<file path="config.mk">
export PLATFORM = asap7
export DESIGN_NAME = hs_slave_fifo
export DESIGN_NICKNAME = d
export VERILOG_FILES = /design/src/rtl/hs_slave_fifo.sv
export SDC_FILE = /design/constraint.sdc
export NUM_CORES = 1
export LEC_CHECK = 0
export BUFFER_PORTS_ARGS = -buffer_cell BUFx2_ASAP7_75t_R
export CORE_ASPECT_RATIO = 0.75
export CORE_MARGIN = 1
export CORE_UTILIZATION = 58
export CORNER = BC
export DETAILED_ROUTE_END_ITERATION = 7
export GPL_TIMING_DRIVEN = 0
export HOLD_SLACK_MARGIN = 12.0
export PLACE_DENSITY = 0.86
export SLEW_MARGIN = 40
export SYNTH_ARGS = -nofsm -noshare
export SYNTH_HDL_FRONTEND = slang
export SYNTH_SLANG_ARGS = --single-unit
</file>
<file path="constraint.sdc">
# times in ps, capacitances in fF
create_clock -name clk -period 228 [get_ports clk]
set_input_delay 45.6 -clock clk [delete_from_list [all_inputs] [get_ports clk]]
set_output_delay 45.6 -clock clk [all_outputs]
set_load 0.5 [all_outputs]
</file>
<file path="src/rtl/hs_slave_fifo.sv">
// hs_slave_fifo: first-word-fall-through buffer with an ON/OFF throttled
// upstream ready and a sticky flag for upstream stall-protocol violations.
module hs_slave_fifo #(
    parameter int DATA_W  = 8,
    parameter int DEPTH   = 4,
    parameter int ON_CYC  = 3,
    parameter int OFF_CYC = 1
) (
    input  logic                    clk,
    input  logic                    rst_n,
    input  logic                    throttle_en,
    input  logic                    S_valid,
    input  logic [DATA_W-1:0]       S_data,
    output logic                    S_ready,
    output logic                    M_valid,
    output logic [DATA_W-1:0]       M_data,
    input  logic                    M_ready,
    output logic [$clog2(DEPTH):0]  level,
    output logic                    proto_err
);
    localparam int AW   = $clog2(DEPTH);
    localparam int LAST = ON_CYC + OFF_CYC - 1;

    logic [DATA_W-1:0] mem [DEPTH];
    logic [AW-1:0]     wr_ptr, rd_ptr;
    logic [7:0]        phase;
    logic              rdy_en, allow, push, pop, stall_q;
    logic [DATA_W-1:0] stall_data;

    assign allow   = !throttle_en || OFF_CYC == 0 || int'(phase) < ON_CYC;
    assign S_ready = rdy_en && level < (AW+1)'(DEPTH) && allow;
    assign M_valid = level != '0;
    assign M_data  = mem[rd_ptr];
    assign push    = S_valid && S_ready;
    assign pop     = M_valid && M_ready;

    always_ff @(posedge clk) if (push) mem[wr_ptr] <= S_data;

    always_ff @(posedge clk or negedge rst_n) begin
        if (!rst_n) begin
            rdy_en     <= 1'b0;
            wr_ptr     <= '0;
            rd_ptr     <= '0;
            level      <= '0;
            phase      <= '0;
            stall_q    <= 1'b0;
            stall_data <= '0;
            proto_err  <= 1'b0;
        end else begin
            rdy_en     <= 1'b1;
            wr_ptr     <= wr_ptr + AW'(push);
            rd_ptr     <= rd_ptr + AW'(pop);
            level      <= level + (AW+1)'(push) - (AW+1)'(pop);
            if (!throttle_en) phase <= '0;
            else if (rdy_en) phase <= int'(phase) >= LAST ? '0 : phase + 8'd1;
            // a stalled offer must be repeated unchanged on the following edge
            stall_q    <= S_valid && !S_ready;
            stall_data <= S_data;
            if (stall_q && (!S_valid || S_data != stall_data)) proto_err <= 1'b1;
        end
    end
endmodule
</file>
=== Yosys cells after proc, flatten, opt, wreduce, memory -nomap -nowiden ===
Memories as Yosys holds them, arrays and structs flattened.
Index checks and enable logic that the tools add are counted.

* Muxes and demuxes: 5
* $lt $le $gt $ge: 3
* Equality and inequality tests: 2
* Add/subtract/negate cells: 5
* Reductions and logical operators: 12

{| class="wikitable"
|+ Operators by type and width
! cell !! number
|-
| 8-bit 2-to-1 mux || 3
|-
| 8-bit by 1-bit adder with 8-bit output, second input constant || 1
|-
| 8-bit by 2-bit >= comparator with 1-bit output, second input constant || 1
|-
| 8-bit by 2-bit < comparator with 1-bit output, second input constant || 1
|-
| 8-bit inequality test || 1
|-
| 1-bit logical AND || 6
|-
| 2-bit by 1-bit adder with 2-bit output || 2
|-
| 3-bit by 1-bit adder with 3-bit output || 1
|-
| 1-bit logical NOT || 3
|-
| 3-bit < comparator, second input constant || 1
|-
| 3-bit nonzero test || 1
|-
| 3-bit by 1-bit subtractor with 3-bit output || 1
|-
| 1-bit logical OR || 2
|-
| 1-bit 2-to-1 mux || 2
|-
| 2-bit by 1-bit inequality test with 1-bit output, second input constant || 1
|}

* Memory bits (writable): 32
* Bits in registers: 26
* Memories: 1
* Word-level logic and storage cells: 36
* Input bits: 13

{| class="wikitable"
|+ Memories
! name !! words !! bits a word !! rd ports !! clocked after Yosys merged registers in !! write ports !! line !! source
|-
| mem || 4 || 8 || 1 || 0 || 1 || 24 || <nowiki>logic [DATA_W-1:0] mem [DEPTH];</nowiki>
|}

=== Depth between registers and ports, before layout ===
Gate-level depths: netlist of the first run.

* Depth in word-level cells: 6
* Gate-level depth with buffers: 8

=== Least setup slack after synthesis of the first run ===
No wires, ideal clock.

* Path kind: register to register
* Start: reg level[2]
* End: reg level[2]
* Cell stages (with the launch flop): 8
* Data arrival time: 185.1 ps
* Path buffers: 0
* Path slack: 28.3 ps
* Cell sequence: DFFASRHQNx1 NAND3x1 AND2x2 OAI21x1 AOI21x1 FAx1 MAJx2 INVx1

{| class="wikitable"
|+ RTL lines
! item !! line !! source
|-
| from (decl) || 18 || <nowiki>output logic [$clog2(DEPTH):0] level,</nowiki>
|-
| from (signal assigned) || 53 || <nowiki>level <= level + (AW+1)'(push) - (AW+1)'(pop);</nowiki>
|-
| 3-bit nonzero test || 32 || <nowiki>assign M_valid = level != '0;</nowiki>
|-
| net M_valid || 15 || <nowiki>output logic M_valid,</nowiki>
|-
| 1-bit logical AND || 35 || <nowiki>assign pop = M_valid && M_ready;</nowiki>
|-
| 3-bit by 1-bit subtractor with 3-bit output || 53 ||
|}

The timed path passes the listed nets, and every way through them passes these cells.
A chain may end at the register's enable or synchronous reset.

=== Worst setup path after layout of the first run ===
* Start: reg rd_ptr[1]
* End: out M_data[4]

* Cells in the longest elaborated chain, start to end: 1

{| class="wikitable"
|+ Ends and longest elaborated chain
! item !! line !! source
|-
| from (decl) || 25 || <nowiki>logic [AW-1:0] wr_ptr, rd_ptr;</nowiki>
|-
| from (signal assigned) || 52 || <nowiki>rd_ptr <= rd_ptr + AW'(pop);</nowiki>
|-
| memory read 4 x 8 bit || - ||
|-
| to (decl) || 16 || <nowiki>output logic [DATA_W-1:0] M_data,</nowiki>
|}

No other way between the ends.

==> results of run 1 <==
routing by layer:
metal  routed length, um  up-vias  GRT usage, %
M3                   355      242         19.11
M4                   100       38         2.283
M7                     0        -             0
M1                     -     1013             -
M2                   252     1393         22.64
M6                     2        0             0
M5                    23        2         2.187
placed cells by master (no fill, tap or decap), types with 5 or more instances in the layout:
master / count
OA21x2_ASAP7_75t_R: 9
OA211x2_ASAP7_75t_R: 10
DFFHQNx1_ASAP7_75t_R: 32
AO21x2_ASAP7_75t_R: 7
BUFx3_ASAP7_75t_R: 11
TIEHIx1_ASAP7_75t_R: 21
INVx1_ASAP7_75t_R: 44
NAND2x1_ASAP7_75t_R: 9
AND4x1_ASAP7_75t_R: 25
AND3x1_ASAP7_75t_R: 6
XOR2x2_ASAP7_75t_R: 5
OR4x1_ASAP7_75t_R: 11
BUFx2_ASAP7_75t_R: 44
XNOR2x2_ASAP7_75t_R: 5
AO21x1_ASAP7_75t_R: 32
DFFASRHQNx1_ASAP7_75t_R: 20
NOR2x1_ASAP7_75t_R: 11
cells by family (layout without fill, tap and decap cells):
group           after synthesis  count (layout)  synth area share (%)
buf+inv                      61             110                 9.084
flops                        52              52                 47.25
fa+ha+maj                     2               2                0.9369
xor+xnor                     10              10                 4.481
other cells                   1              21                0.1222
simple gates                 74              74                 19.88
compound gates               65              65                 18.25
worst paths after layout:
check / slack [ps] / endpoint / depth (start not counted) / from
worst min register to register: 39 / mem[2][2] / 1 / mem[2][2]
max in group asynchronous: 194 / level[2] / 2 / rst_n
worst max-delay path: -5 / M_data[4] / 6 / rd_ptr[1]
min in group asynchronous: 15 / level[1] / 2 / rst_n
worst min-delay path: 14 / stall_data[0] / 2 / S_data[0]
worst max register to register: 14 / level[2] / 7 / level[2]
cells in the mapped netlist, types with 4 or more instances:
master,number
AND2x2_ASAP7_75t_R,4
AND3x1_ASAP7_75t_R,6
AND4x1_ASAP7_75t_R,25
AO21x1_ASAP7_75t_R,32
AO21x2_ASAP7_75t_R,7
BUFx2_ASAP7_75t_R,12
DFFASRHQNx1_ASAP7_75t_R,20
DFFHQNx1_ASAP7_75t_R,32
INVx1_ASAP7_75t_R,45
NAND2x1_ASAP7_75t_R,9
NOR2x1_ASAP7_75t_R,11
OA211x2_ASAP7_75t_R,10
OA21x2_ASAP7_75t_R,9
OR3x1_ASAP7_75t_R,4
OR4x1_ASAP7_75t_R,11
XNOR2x2_ASAP7_75t_R,5
XOR2x2_ASAP7_75t_R,5
power groups by stage:
stage	clock network (mW)	logic [mW]	registers, mW
6_report	0.155	0.799	0.654
5_1_grt	0.163	0.832	0.661
4_1_cts	0.156	0.770	0.653
3_5_place_dp	0	0.716	0.665
3_3_place_gp	0	0.709	0.662
2_1_floorplan	0	0.571	0.655
critical path, cell delays in order (launching register included):
cell and delay (ps):
DFFASRHQNx1_ASAP7_75t_R 49, BUFx6f_ASAP7_75t_R 18, BUFx12f_ASAP7_75t_R 14, NAND2x1_ASAP7_75t_R 5, OA211x2_ASAP7_75t_R 27, AO21x1_ASAP7_75t_R 17
BUFx3_ASAP7_75t_R 12
metrics by stage:
step | hold WS, ps | setup TNS [ps]
final | 13.89 | -20.22
after CTS | 13.30 | -21.47
after detailed placement | 37.10 | 0
after global routing | 12.21 | -56.59
after global placement | 36.38 | 0
after floorplan | 28.70 | 0
sequential cells by signal, indices dropped and copies added, names as in the netlist:
register and count:
level 3, stall_q 1, stall_data 8, rd_ptr 2, proto_err 1, rdy_en 1
mem 32, phase 2, wr_ptr 2
repair_timing:
item                                   4_1_cts  5_1_grt
hold buffers                                10        2
gates cloned                                 1        0
setup buffers                                1        2
endpoints found under the hold margin       29        2
setup endpoints to repair                    8        9
gates resized for setup                     18        4
final cells by class:
| cell class | count | area [um^2] | area share (%) |
|---|---|---|---|
| plain buffers | 14 | 1.575 | 3.724 |
| well taps | 48 | 1.400 | 3.310 |
| repair buffers | 42 | 3.193 | 7.552 |
| inverters | 46 | 2.085 | 4.931 |
| clock inverters | 3 | 0.2333 | 0.5517 |
| flip-flops and latches | 52 | 16.91 | 40.00 |
| clock buffers | 5 | 0.3645 | 0.8621 |
| tie cells | 21 | 0.9185 | 2.172 |
| multi-input cells | 151 | 15.60 | 36.90 |
==> results.md, run 1 <==
- The flow ran to the end, but the final reports show violations.
- The checks that failed: setup timing.
- The post-route clock skew is 5.012 ps.
- The DRC violations left is 0.
- The internal power of the cells totals 1.047 mW.
- The depth of the CTS H-tree is 2.
- The layout overhead on the synthesized area is 18.13%.
- The detail route stage leaves a number of antenna-violating nets equal to 0.
- The die covers 97.46 um^2.
- In this run, synthesis produced a sequential element count of 52.
- The power after layout is 1.608 mW.
- OpenSTA, run right after detailed placement, puts the worst setup slack at 18.11 ps.
- Headroom to the max-slew limit came out at 79.76%.
- For this run, the number of Yosys warnings is 1.
- The final number of setup-violating endpoints is 8.
- The part of the total power dissipated in combinational logic is 49.7%.
- The final design area excluding fillers is 42.28 um^2.
- The first global-routing pass estimated 1.179 mm of wire.
- The detailed placement HPWL is 514.1 um.
- The number of max-capacitance violations reported is 0.
- In the synthesized netlist the dominant register cell turns out to be DFFHQNx1_ASAP7_75t_R.
- Row generation in the floorplan step produced 24 rows.
- The final period demand of the worst path is 232.8 ps.
- The share of total power dissipated in the clock network is 9.7%.
- The clock root buffer is BUFx2_ASAP7_75t_R.
- The post-route non-filler standard cell count is 382.
- STA classifies the critical path endpoint as an output pin.
- The clock latency reported for the late side of the worst-skew pair is 44 ps.
- The global placement routability congestion is 0.5508.
- The tree built by TritonCTS fans out to 52 sinks.
- Of all flip-flops after synthesis, the portion carrying an async set or reset was 38.46%.
- The region available for standard cell placement spans 58.44 um^2.
- Entering global routing, the biggest net connects 21 pins.
- In this run the deepest clock path goes through 2 buffers.
- The number of detailed-routing iterations run before antenna repair is 4.
- Cells with a size suffix above 1 make up 32.93% of the layout.
- After detailed placement, the design holds a cell count of 359.
- The startpoint-to-endpoint class of the critical path is register to output pin.
- For this run, the total global-route usage over all layers was measured as 9.533%.
- The mean post-synth cell area is 0.1351 um^2.
- The worst-margin pin slew is 64.77 ps.
- The repair_antennas step left the layout with diodes totalling 0.
- The number of fill cells is 304.
- Setup repair after global routing could not meet its margin everywhere.
- The top cell type by total area after synthesis is DFFHQNx1_ASAP7_75t_R.
- The critical path startpoint category is a register.
- Clock-pin slew was measured on the worst setup and hold paths at 37 ps.
- Derived from the worst setup path, the maximum achievable clock frequency is 4295 MHz.
- The power density over the cells is 38,040 mW/mm^2.
- The top fanout value on the critical path is 7.
- The share of synthesized area in the top cell type comes to 26.07%.
- The share of the clock period used by the worst path after layout is 102.1%.
- The leakage power figure is 22.96 nW.
- Buffers inserted during clock tree synthesis total 5.
- The count of nets after finishing is 347.
- The share of the Yosys chip area taken by registers is 47.25%.
- The placed instances occupy a cell area of 39.96 um^2.
- The total wirelength of the detailed-routed design is 734 um.
- The total of buffers placed on input and output ports is 26.
- For the worst setup path, the data arrival time is 187 ps.
- Across the VDD grid, the largest voltage drop is 9.344 mV.
- The die outline width is 11.07 um.
- The critical path data required time is 182 ps.
- The initial core utilization is 61.25%.
- The tightest min-delay check is of the input port to register type.
- The cell area after technology mapping is 35.79 um^2.
- The share of total power in sequential cells is 40.7%.
- The via count of the first global-routing pass was 2,481.
- In this run switching power makes up 34.87% of total power.
- The post-synthesis cell count is 265.
- Dividing the detail-routed wire length by the instance count gives 1.921 um.
- The first routing iteration left 85 violations.
- The routed layout has 2,688 vias.
- The final max-slew violation count came to 0.
- After synthesis, the netlist uses 32 different library cells.
- By area the synthesized netlist is led by DFFHQNx1_ASAP7_75t_R (26%), DFFASRHQNx1_ASAP7_75t_R (21%), AO21x1_ASAP7_75t_R (7.8%).
- For this run the aggregate overflow at the end of global routing stands at 0.
- Using the TritonRoute via totals, the vias-per-cell ratio works out to 7.037.
- Cells fill 72.36% of the core in the end.
- In this run the power spent charging and discharging nets is 0.5609 mW.
- The hold violation total from the final report came to 0.
- The final worst setup slack is -4.820 ps.
- During I/O placement, the number of pins put on the boundary was 27.
- The TritonCTS clock tree is built.
- The die boundary height is 8.803 um.
No activity file was read; power rests on OpenSTA's default activity.
==> run 2, diff against run 1 <==
--- a/config.mk
+++ b/config.mk
@@ -5,15 +5,17 @@
 export SDC_FILE = /design/constraint.sdc
 export NUM_CORES = 1
 export LEC_CHECK = 0
+export ABC_AREA = 1
 export BUFFER_PORTS_ARGS = -buffer_cell BUFx2_ASAP7_75t_R
 export CORE_ASPECT_RATIO = 0.75
 export CORE_MARGIN = 1
-export CORE_UTILIZATION = 58
+export CORE_UTILIZATION = 62
 export CORNER = BC
+export CTS_BUF_LIST = BUFx4_ASAP7_75t_R
 export DETAILED_ROUTE_END_ITERATION = 7
 export GPL_TIMING_DRIVEN = 0
 export HOLD_SLACK_MARGIN = 12.0
-export PLACE_DENSITY = 0.86
+export PLACE_DENSITY = 0.9
 export SLEW_MARGIN = 40
 export SYNTH_ARGS = -nofsm -noshare
 export SYNTH_HDL_FRONTEND = slang
==> run 2 against run 1 <==
Against the previous run:
- the flow now finishes without violations
- worst setup slack improved by 8.3 ps
- synthesized cell count increased by 18%
- clock skew decreased by 1.9 ps
- sequential share of layout area decreased by 7.4 points
- non-clock buffer count increased by 18
- via count increased by 7.2%
- critical path type unchanged
==> results.md, run 2 <==
- The die outline width is 11.79 um (+6.5%).
- The floorplan die area is 110.1 um^2 (+13%).
- The number of flip-flops in the largest register is 32 (unchanged).
- The area occupied by multi-input gates is 22.72 um^2 (+46%).
- The depth of the CTS H-tree is 2 (unchanged).
- Traced cell by cell, the critical path runs through BUFx6f -> BUFx6f -> AO21x1 -> AO21x1 -> NAND2x1 -> BUFx3.
- The critical path in this run is classified as register to output pin.
- By area the synthesized netlist is led by DFFHQNx1_ASAP7_75t_R (21%), DFFASRHQNx1_ASAP7_75t_R (17%), NAND3x1_ASAP7_75t_R (13%).
- The clock tree buffer depth is 2 (unchanged).
- The slowest stage of the critical path belongs to the cell DFFASRHQNx1_ASAP7_75t_R.
- The I/O pin total is 27 (unchanged).
- INVx1_ASAP7_75t_R is the most common cell in the netlist.
- STA classifies the critical path startpoint as a register.
- The register name with the most flops is mem.
- The final design area excluding fillers came to 51.88 um^2 (+23%).
- The total wirelength of the detailed-routed design is 815 um (+11%).
- The hold violation total from the final report is 0 (unchanged).
- Setup repair after global routing could not meet its margin everywhere.
- The leading cell type in the layout, fill and taps excluded is BUFx2_ASAP7_75t_R.
- The flop and latch count out of synthesis was 52 (unchanged).
- The via count of the first global-routing pass is 2,776 (+12%).
- The remaining global-route overflow is 0 (unchanged).
- The mean post-synth cell area came to 0.1428 um^2 (+5.7%).
- The portion of the post-synthesis area used by sequential elements is 37.96% (-9.3 points).
- The average via count per standard cell is 6.520 (-7.3%).
- The worst setup timing slack at the placement stage came to 7.139 ps (-10.98 ps).
- The instance area at placement was 48.77 um^2 (+22%).
- The number of antenna cells inserted is 0 (unchanged).
- The number of library cell types mapped by synthesis was 26 (-19%).
- The final worst setup slack was 3.486 ps (+8.305 ps).
- The commonest cells after synthesis are INVx1_ASAP7_75t_R (45), NAND2x1_ASAP7_75t_R (38), OAI21x1_ASAP7_75t_R (37), NAND3x1_ASAP7_75t_R (36), AO21x1_ASAP7_75t_R (33).
- TritonCTS built the clock tree.
- The final max-slew violation count is 0 (unchanged).
- The worst relative slew slack was 79.27% (-0.49 points).
- Leaving out fill and tap cells, the most frequent cells in the layout are BUFx2_ASAP7_75t_R (52), INVx1_ASAP7_75t_R (44), NAND2x1_ASAP7_75t_R (38).
- The number of placement rows is 26 (+8.3%).
- The flip-flop and latch area came to 16.91 um^2 (unchanged).
- The run finished with clean final reports.
- The number of violations reported at the end of detailed-routing iteration 0 is 38 (-55%).
- The share of the synthesized area in the top cell type was 20.94% (-5.1 points).
- The wire length of the first global-routing pass was 1.296 mm (+9.9%).
- The all-layer global routing usage is 9.316% (-0.22 points).
- The power density over the cells came to 37,930 mW/mm^2 (-0.30%).
- The fraction of final layout cells sized beyond drive strength 1 is 30.00% (-2.9 points).
- The CTS sink count is 52 (unchanged).
- The number of warnings reported in the yosys synthesis log is 1 (unchanged).
- The sort of element at the end of the critical path is an output pin.
- The routed wire length per instance is 1.844 um (-4.0%).
- The number of detailed-routing iterations run before antenna repair is 4 (unchanged).
- The worst-margin pin slew is 66.33 ps (+1.562 ps).
- The share of synthesized registers carrying an async set or reset was 38.46% (unchanged).
- The maximum clock rate is 4454 MHz (+3.7%).
- The placed instance count came to 409 (+14%).
- The number of max-capacitance violations reported was 0 (unchanged).
- The part of the total power dissipated in combinational logic is 57.6% (+7.9 points).
- The switching portion of total power is 41.77% (+6.9 points).
- The placeable core region is 68.23 um^2 (+17%).
- The post-route clock skew was 3.124 ps (-1.887 ps).
- The largest registers in the layout are mem (32), stall_data (8), level (3).
- The internal power is 1.146 mW (+9.4%).
- Relative to the synthesized area, the layout overhead comes to 16.43%.
- The top cell type by total area after synthesis is DFFHQNx1_ASAP7_75t_R.
- The number of fill cells came to 309 (+1.6%).
- The total of buffers placed on input and output ports is 25 (-3.8%).
- The cell area after technology mapping is 44.56 um^2 (+24%).
- The fraction of power consumed by the clock network is 8.5% (-1.2 points).
- The critical path data required time is 182 ps (about the same).
- The DRC violations left was 0 (unchanged).
- The post-route non-filler standard cell count came to 442 (+16%).
- The largest stage delay on the critical path is 45 ps (-3 ps).
- In this run the worst hold path is classified as input port to async pin.
- The final period demand of the worst path is 224.5 ps (-8.305 ps).
- The share of the clock period used by the worst path after layout is 98.47% (-3.6 points).
- The top fanout value on the critical path is 6 (-1).
- The final number of setup-violating endpoints was 0 (-8).
- The number of nets still failing antenna checks after routing is 0 (unchanged).
- The initial core utilization is 65.30% (+4.0 points).
- The clock latency reported for the late side of the worst-skew pair is 44 ps (about the same).
- The switching power of the nets was 0.8218 mW (+47%).
- The clock buffer count from CTS was 5 (unchanged).
- The global placement routability congestion is 0.5275 (-4.2%).
- The leakage power figure is 28.84 nW (+26%).
- The count of nets after finishing came to 403 (+16%).
- The via count is 2,882 (+7.2%).
- The worst voltage drop across the vdd grid is 12.68 mV (+36%).
- The detailed placement HPWL was 579.9 um (+13%).
- The most frequently used flop master after synthesis is DFFHQNx1_ASAP7_75t_R.
- The maximum number of pins on one net before global-route repair is 21 (unchanged).
- The clock-pin transition on the worst setup and hold timing paths is 22 ps (-15 ps).
- The clock root buffer is BUFx4_ASAP7_75t_R.
- The post-synthesis cell count came to 312 (+18%).
- The endpoint arrival time on the critical path was 179 ps (-8 ps).
- The die boundary height is 9.341 um (+6.1%).
- The share of total power in sequential cells came to 33.8% (-6.9 points).
[run 2: changes by cell type after synthesis, moves of 5 or more]
cell / previous run / this run
OAI21x1_ASAP7_75t_R: 1 / 37
NAND3x1_ASAP7_75t_R: 1 / 36
NAND2x1_ASAP7_75t_R: 9 / 38
AND4x1_ASAP7_75t_R: 25 / 0
OR4x1_ASAP7_75t_R: 11 / 0
NAND2x2_ASAP7_75t_R: 0 / 10
OA211x2_ASAP7_75t_R: 10 / 1
AO21x2_ASAP7_75t_R: 7 / 0
OA21x2_ASAP7_75t_R: 9 / 2
AND3x1_ASAP7_75t_R: 6 / 0
BUFx2_ASAP7_75t_R: 12 / 17
[run 2: cells by family (layout without fill, tap and decap cells)]
group           Yosys count  in the layout  synth area share [%]
xor+xnor                 12             12                 4.319
fa+ha+maj                 2              2                0.7526
flops                    52             52                 37.96
compound gates           76             76                 17.67
simple gates             97             97                 28.24
other cells               1             21               0.09817
buf+inv                  72            130                 10.96
[run 2: layout make-up]
class,instances,share of cell area (%)
plain buffers,23,5.424
repair buffers,51,7.841
clock buffers,5,0.9837
multi-input cells,187,43.79
flip-flops and latches,52,32.60
clock inverters,3,0.3092
inverters,48,4.356
tie cells,21,1.771
well taps,52,2.923
[run 2: per-stage QoR]
stage | setup TNS (ps) | hold slack [ps] | total power, mW | util [%]
3_3_place_gp | 0 | 34.60 | 1.707 | 71.47
2_1_floorplan | 0 | 28.70 | 1.550 | -
4_1_cts | -0.5174 | 12.01 | 1.933 | 75.04
5_1_grt | -8.093 | 16.34 | 2.029 | 76.03
3_5_place_dp | 0 | 35.32 | 1.725 | 71.47
6_report | 0 | 16.52 | 1.967 | 76.03
[run 2: power groups by stage]
stage	registers, mW	clock network, mW	logic, mW
floorplan	0.667	0	0.883
global placement	0.673	0	1.03
detailed placement	0.677	0	1.05
CTS	0.664	0.166	1.10
global route	0.673	0.176	1.18
finish	0.665	0.168	1.13
[run 2: final timing paths]
path                            slack, ps  cells after the start             to  startpoint
worst min register to register         35                      1      proto_err     stall_q
max in group asynchronous             194                      2  stall_data[4]       rst_n
worst max-delay path                    3                      6      M_data[1]   rd_ptr[0]
worst max register to register         20                      8       level[2]    level[0]
min in group clk                       23                      3  stall_data[1]   S_data[1]
worst min-delay path                   17                      2  stall_data[0]       rst_n
[run 2: repair_timing]
action | 4_1_cts | 5_1_grt
hold buffers | 15 | 2
gates cloned | 0 | 0
pin swaps | 0 | 7
endpoints found under the hold margin | 28 | 2
endpoints found under the setup margin | 8 | 9
resized for setup | 13 | 8
setup buffers | 4 | 5
[run 2: per-layer routing]
layer	global-route usage, %	wire length [um]
M5	2.245	22
M4	2.248	76
M7	0	0
M2	21.96	301
M3	18.82	414
M6	0	0
[run 2: critical path: cells and delay by family (launching register included)]
kind | cells | cell delay [ps]
flops | 1 | 45
compound gates | 2 | 34
simple gates | 1 | 9
buf+inv | 3 | 46
==> run 3, diff against run 2 <==
==> constraint.sdc (replaced) <==
# times in ps, capacitances in fF
create_clock -name clk -period 228 [get_ports clk]
set_input_delay 45.6 -clock clk [delete_from_list [all_inputs] [get_ports clk]]
set_output_delay 45.6 -clock clk [all_outputs]
set_load 2 [all_outputs]
==> run 3 against run 2 <==
Against the previous run:
- highest routed layer unchanged
- clock power hardly changed
- non-clock buffer count is 2 higher
- the run now ends with setup timing unresolved
- combinational power is 7% higher
- via count is 4.2% higher
- largest power group unchanged
==> results.md, run 3 (synthesis gave the netlist of run 2 again) <==
- The flow ran to the end, but the final reports show violations.
- The final reports fail on setup timing.
- The startpoint-to-endpoint class of the critical path is register to output pin.
- The instance area at placement is 48.77 um^2 (unchanged).
- Leaving out fill and tap cells, the most frequent cells in the layout are BUFx2_ASAP7_75t_R (48), INVx1_ASAP7_75t_R (44), NAND2x1_ASAP7_75t_R (38).
- The largest registers in the layout are mem (32), stall_data (8), level (3).
- The power density over the cells came to 39,170 mW/mm^2 (+3.3%).
- The global placement routability congestion came to 0.5275 (unchanged).
- The worst voltage drop across the vdd grid was 14.65 mV (+16%).
- The depth of the CTS H-tree is 2 (unchanged).
- The final period demand of the worst path came to 228.4 ps (+3.891 ps).
- The area occupied by multi-input gates is 22.72 um^2 (unchanged).
- The final max-slew violation count came to 0 (unchanged).
- The all-layer global routing usage was 9.478% (+0.16 points).
- The DRC violations left is 0 (unchanged).
- The wire length on M2 came to 302 um (+0.33%).
- The sort of element at the end of the critical path is an output pin.
- The I/O pin total is 27 (unchanged).
- The total of buffers placed on input and output ports is 25 (unchanged).
- Traced cell by cell, the critical path runs through BUFx6f -> INVx6 -> BUFx6f -> AO21x1 -> AO21x1 -> NAND2x1 -> BUFx3.
- The worst-margin pin slew is 66.34 ps (+0.007294 ps).
- The number of placement rows came to 26 (unchanged).
- The largest stage delay on the critical path is 45 ps (about the same).
- The clock buffer count from CTS was 5 (unchanged).
- The final number of setup-violating endpoints is 1 (+1).
- The number of violations reported at the end of detailed-routing iteration 0 is 49 (+29%).
- The maximum clock rate is 4378 MHz (-1.7%).
- The detailed placement HPWL came to 579.9 um (unchanged).
- The share of the clock period used by the worst path after layout is 100.2% (+1.7 points).
- Setup repair after global routing could not meet its margin everywhere.
- The endpoint arrival time on the critical path is 183 ps (+4 ps).
- The number of antenna cells inserted is 0 (unchanged).
- The initial core utilization is 65.30% (unchanged).
- The number of max-capacitance violations reported is 0 (unchanged).
- The critical path startpoint category is a register.
- The placed instance count is 409 (unchanged).
- The worst-path cell with the longest stage delay is DFFASRHQNx1_ASAP7_75t_R.
- The clock latency reported for the late side of the worst-skew pair is 44 ps (about the same).
- The clock tree buffer depth was 2 (unchanged).
- The CTS sink count is 52 (unchanged).
- The number of nets still failing antenna checks after routing was 0 (unchanged).
- The total M3 wirelength after detailed routing is 425 um (+2.7%).
- The leading cell type in the layout, fill and taps excluded is BUFx2_ASAP7_75t_R.
- The die boundary height came to 9.341 um (unchanged).
- The critical path data required time is 182 ps (about the same).
- The remaining global-route overflow came to 0 (unchanged).
- The maximum number of pins on one net before global-route repair was 21 (unchanged).
- In this run the worst hold path is classified as input port to async pin.
- The flip-flop and latch area came to 16.91 um^2 (unchanged).
- Grouping stages by cell kind, the critical path spends the most delay in buffers and inverters.
- The average via count per standard cell is 6.761 (+3.7%).
- The number of flip-flops in the largest register came to 32 (unchanged).
- The floorplan die area is 110.1 um^2 (unchanged).
- TritonCTS built the clock tree.
- The count of nets after finishing came to 405 (+0.50%).
- The fraction of final layout cells sized beyond drive strength 1 is 30.36% (+0.36 points).
- The hold violation total from the final report came to 0 (unchanged).
- The slack of the worst reg-to-reg path is 19 ps (about the same).
- In this run the clock root is driven by a BUFx4_ASAP7_75t_R.
- The worst relative slew slack came to 79.27% (about the same).
- The placeable core region is 68.23 um^2 (unchanged).
- The number of fill cells is 309 (unchanged).
- The post-route non-filler standard cell count is 444 (+0.45%).
- The die outline width was 11.79 um (unchanged).
- The final setup TNS is -0.4057 ps (-0.4057 ps).
- Compared with the post-synthesis result, the final layout area differs by 17.21%.
- The routed wire length per instance came to 1.876 um (+1.7%).
- The clock-pin transition on the worst setup and hold timing paths was 22 ps (about the same).
- The post-route clock skew is 2.988 ps (-0.1362 ps).
- The sum of buffers and inverters on the critical path is 4 (+1).
- The final-layout worst hold slack is 17.48 ps (+0.9618 ps).
- The power after layout came to 2.046 mW (+4.0%).
- The via count is 3,002 (+4.2%).
- The M4 wire length was 86 um (+13%).
- The final design area excluding fillers is 52.23 um^2 (+0.67%).
- The leakage power figure was 29.18 nW (+1.2%).
- The number of detailed-routing iterations run before antenna repair is 3 (-1).
- The via count of the first global-routing pass is 2,828 (+1.9%).
- The top fanout value on the critical path is 7 (+1).
- The register name with the most flops is mem.
- The wire length of the first global-routing pass came to 1.318 mm (+1.7%).
- The final worst setup slack was -0.4057 ps (-3.891 ps).
- The total wirelength of the detailed-routed design came to 833 um (+2.2%).
- In this run the top signal layer used is M5.
-- run 3: cell types whose count changed in the layout (fill, tap and decap cells not counted) --
cell,previous run,this run
BUFx2_ASAP7_75t_R,52,48
BUFx3_ASAP7_75t_R,10,14
BUFx6f_ASAP7_75t_R,8,10
-- run 3: through the flow --
| stage | setup slack [ps] | utilization, % |
|---|---|---|
| after detailed placement | 4.679 | 71.47 |
| after CTS | -0.9894 | 75.77 |
| after floorplan | 30.50 | - |
| after global placement | 6.768 | 71.47 |
| after global routing | -5.582 | 76.54 |
| final | -0.4057 | 76.54 |
-- run 3: what timing repair did --
action | 4_1_cts | 5_1_grt
pin swaps | 1 | 1
hold buffers | 15 | 2
endpoints found under the setup margin | 9 | 8
setup buffers | 8 | 2
resized for setup | 16 | 8
hold endpoints to repair | 28 | 2
-- run 3: path summary, 6_finish.rpt --
kind,from,to,cells after the start
max in group asynchronous,rst_n,phase[0],2
setup / recovery,rd_ptr[0],M_data[6],7
min in group clk,S_data[1],stall_data[1],3
hold reg to reg,stall_q,proto_err,1
hold / removal,rst_n,level[1],2
setup reg to reg,level[0],level[2],8
-- run 3: layout make-up --
cell class	instances	share of cell area (%)
well taps	52	2.903
inverters	48	4.327
clock inverters	3	0.3071
clock buffers	5	0.9771
flip-flops and latches	52	32.38
repair buffers	52	8.208
plain buffers	24	5.639
multi-input cells	187	43.50
tie cells	21	1.759
-- run 3: power by group --
group	leakage, nW	internal [mW]	switching [mW]
Combinational	21.3	0.549	0.664
Sequential	7.41	0.572	0.0934
Clock	0.462	0.0571	0.111
-- run 3: routing by layer --
| metal | track usage, % | up-vias |
|---|---|---|
| M4 | 2.212 | 28 |
| M1 | - | 1112 |
| M5 | 2.473 | 0 |
| M6 | 0 | 0 |
| M3 | 19.36 | 207 |
| M2 | 21.99 | 1655 |
| M7 | 0 | - |
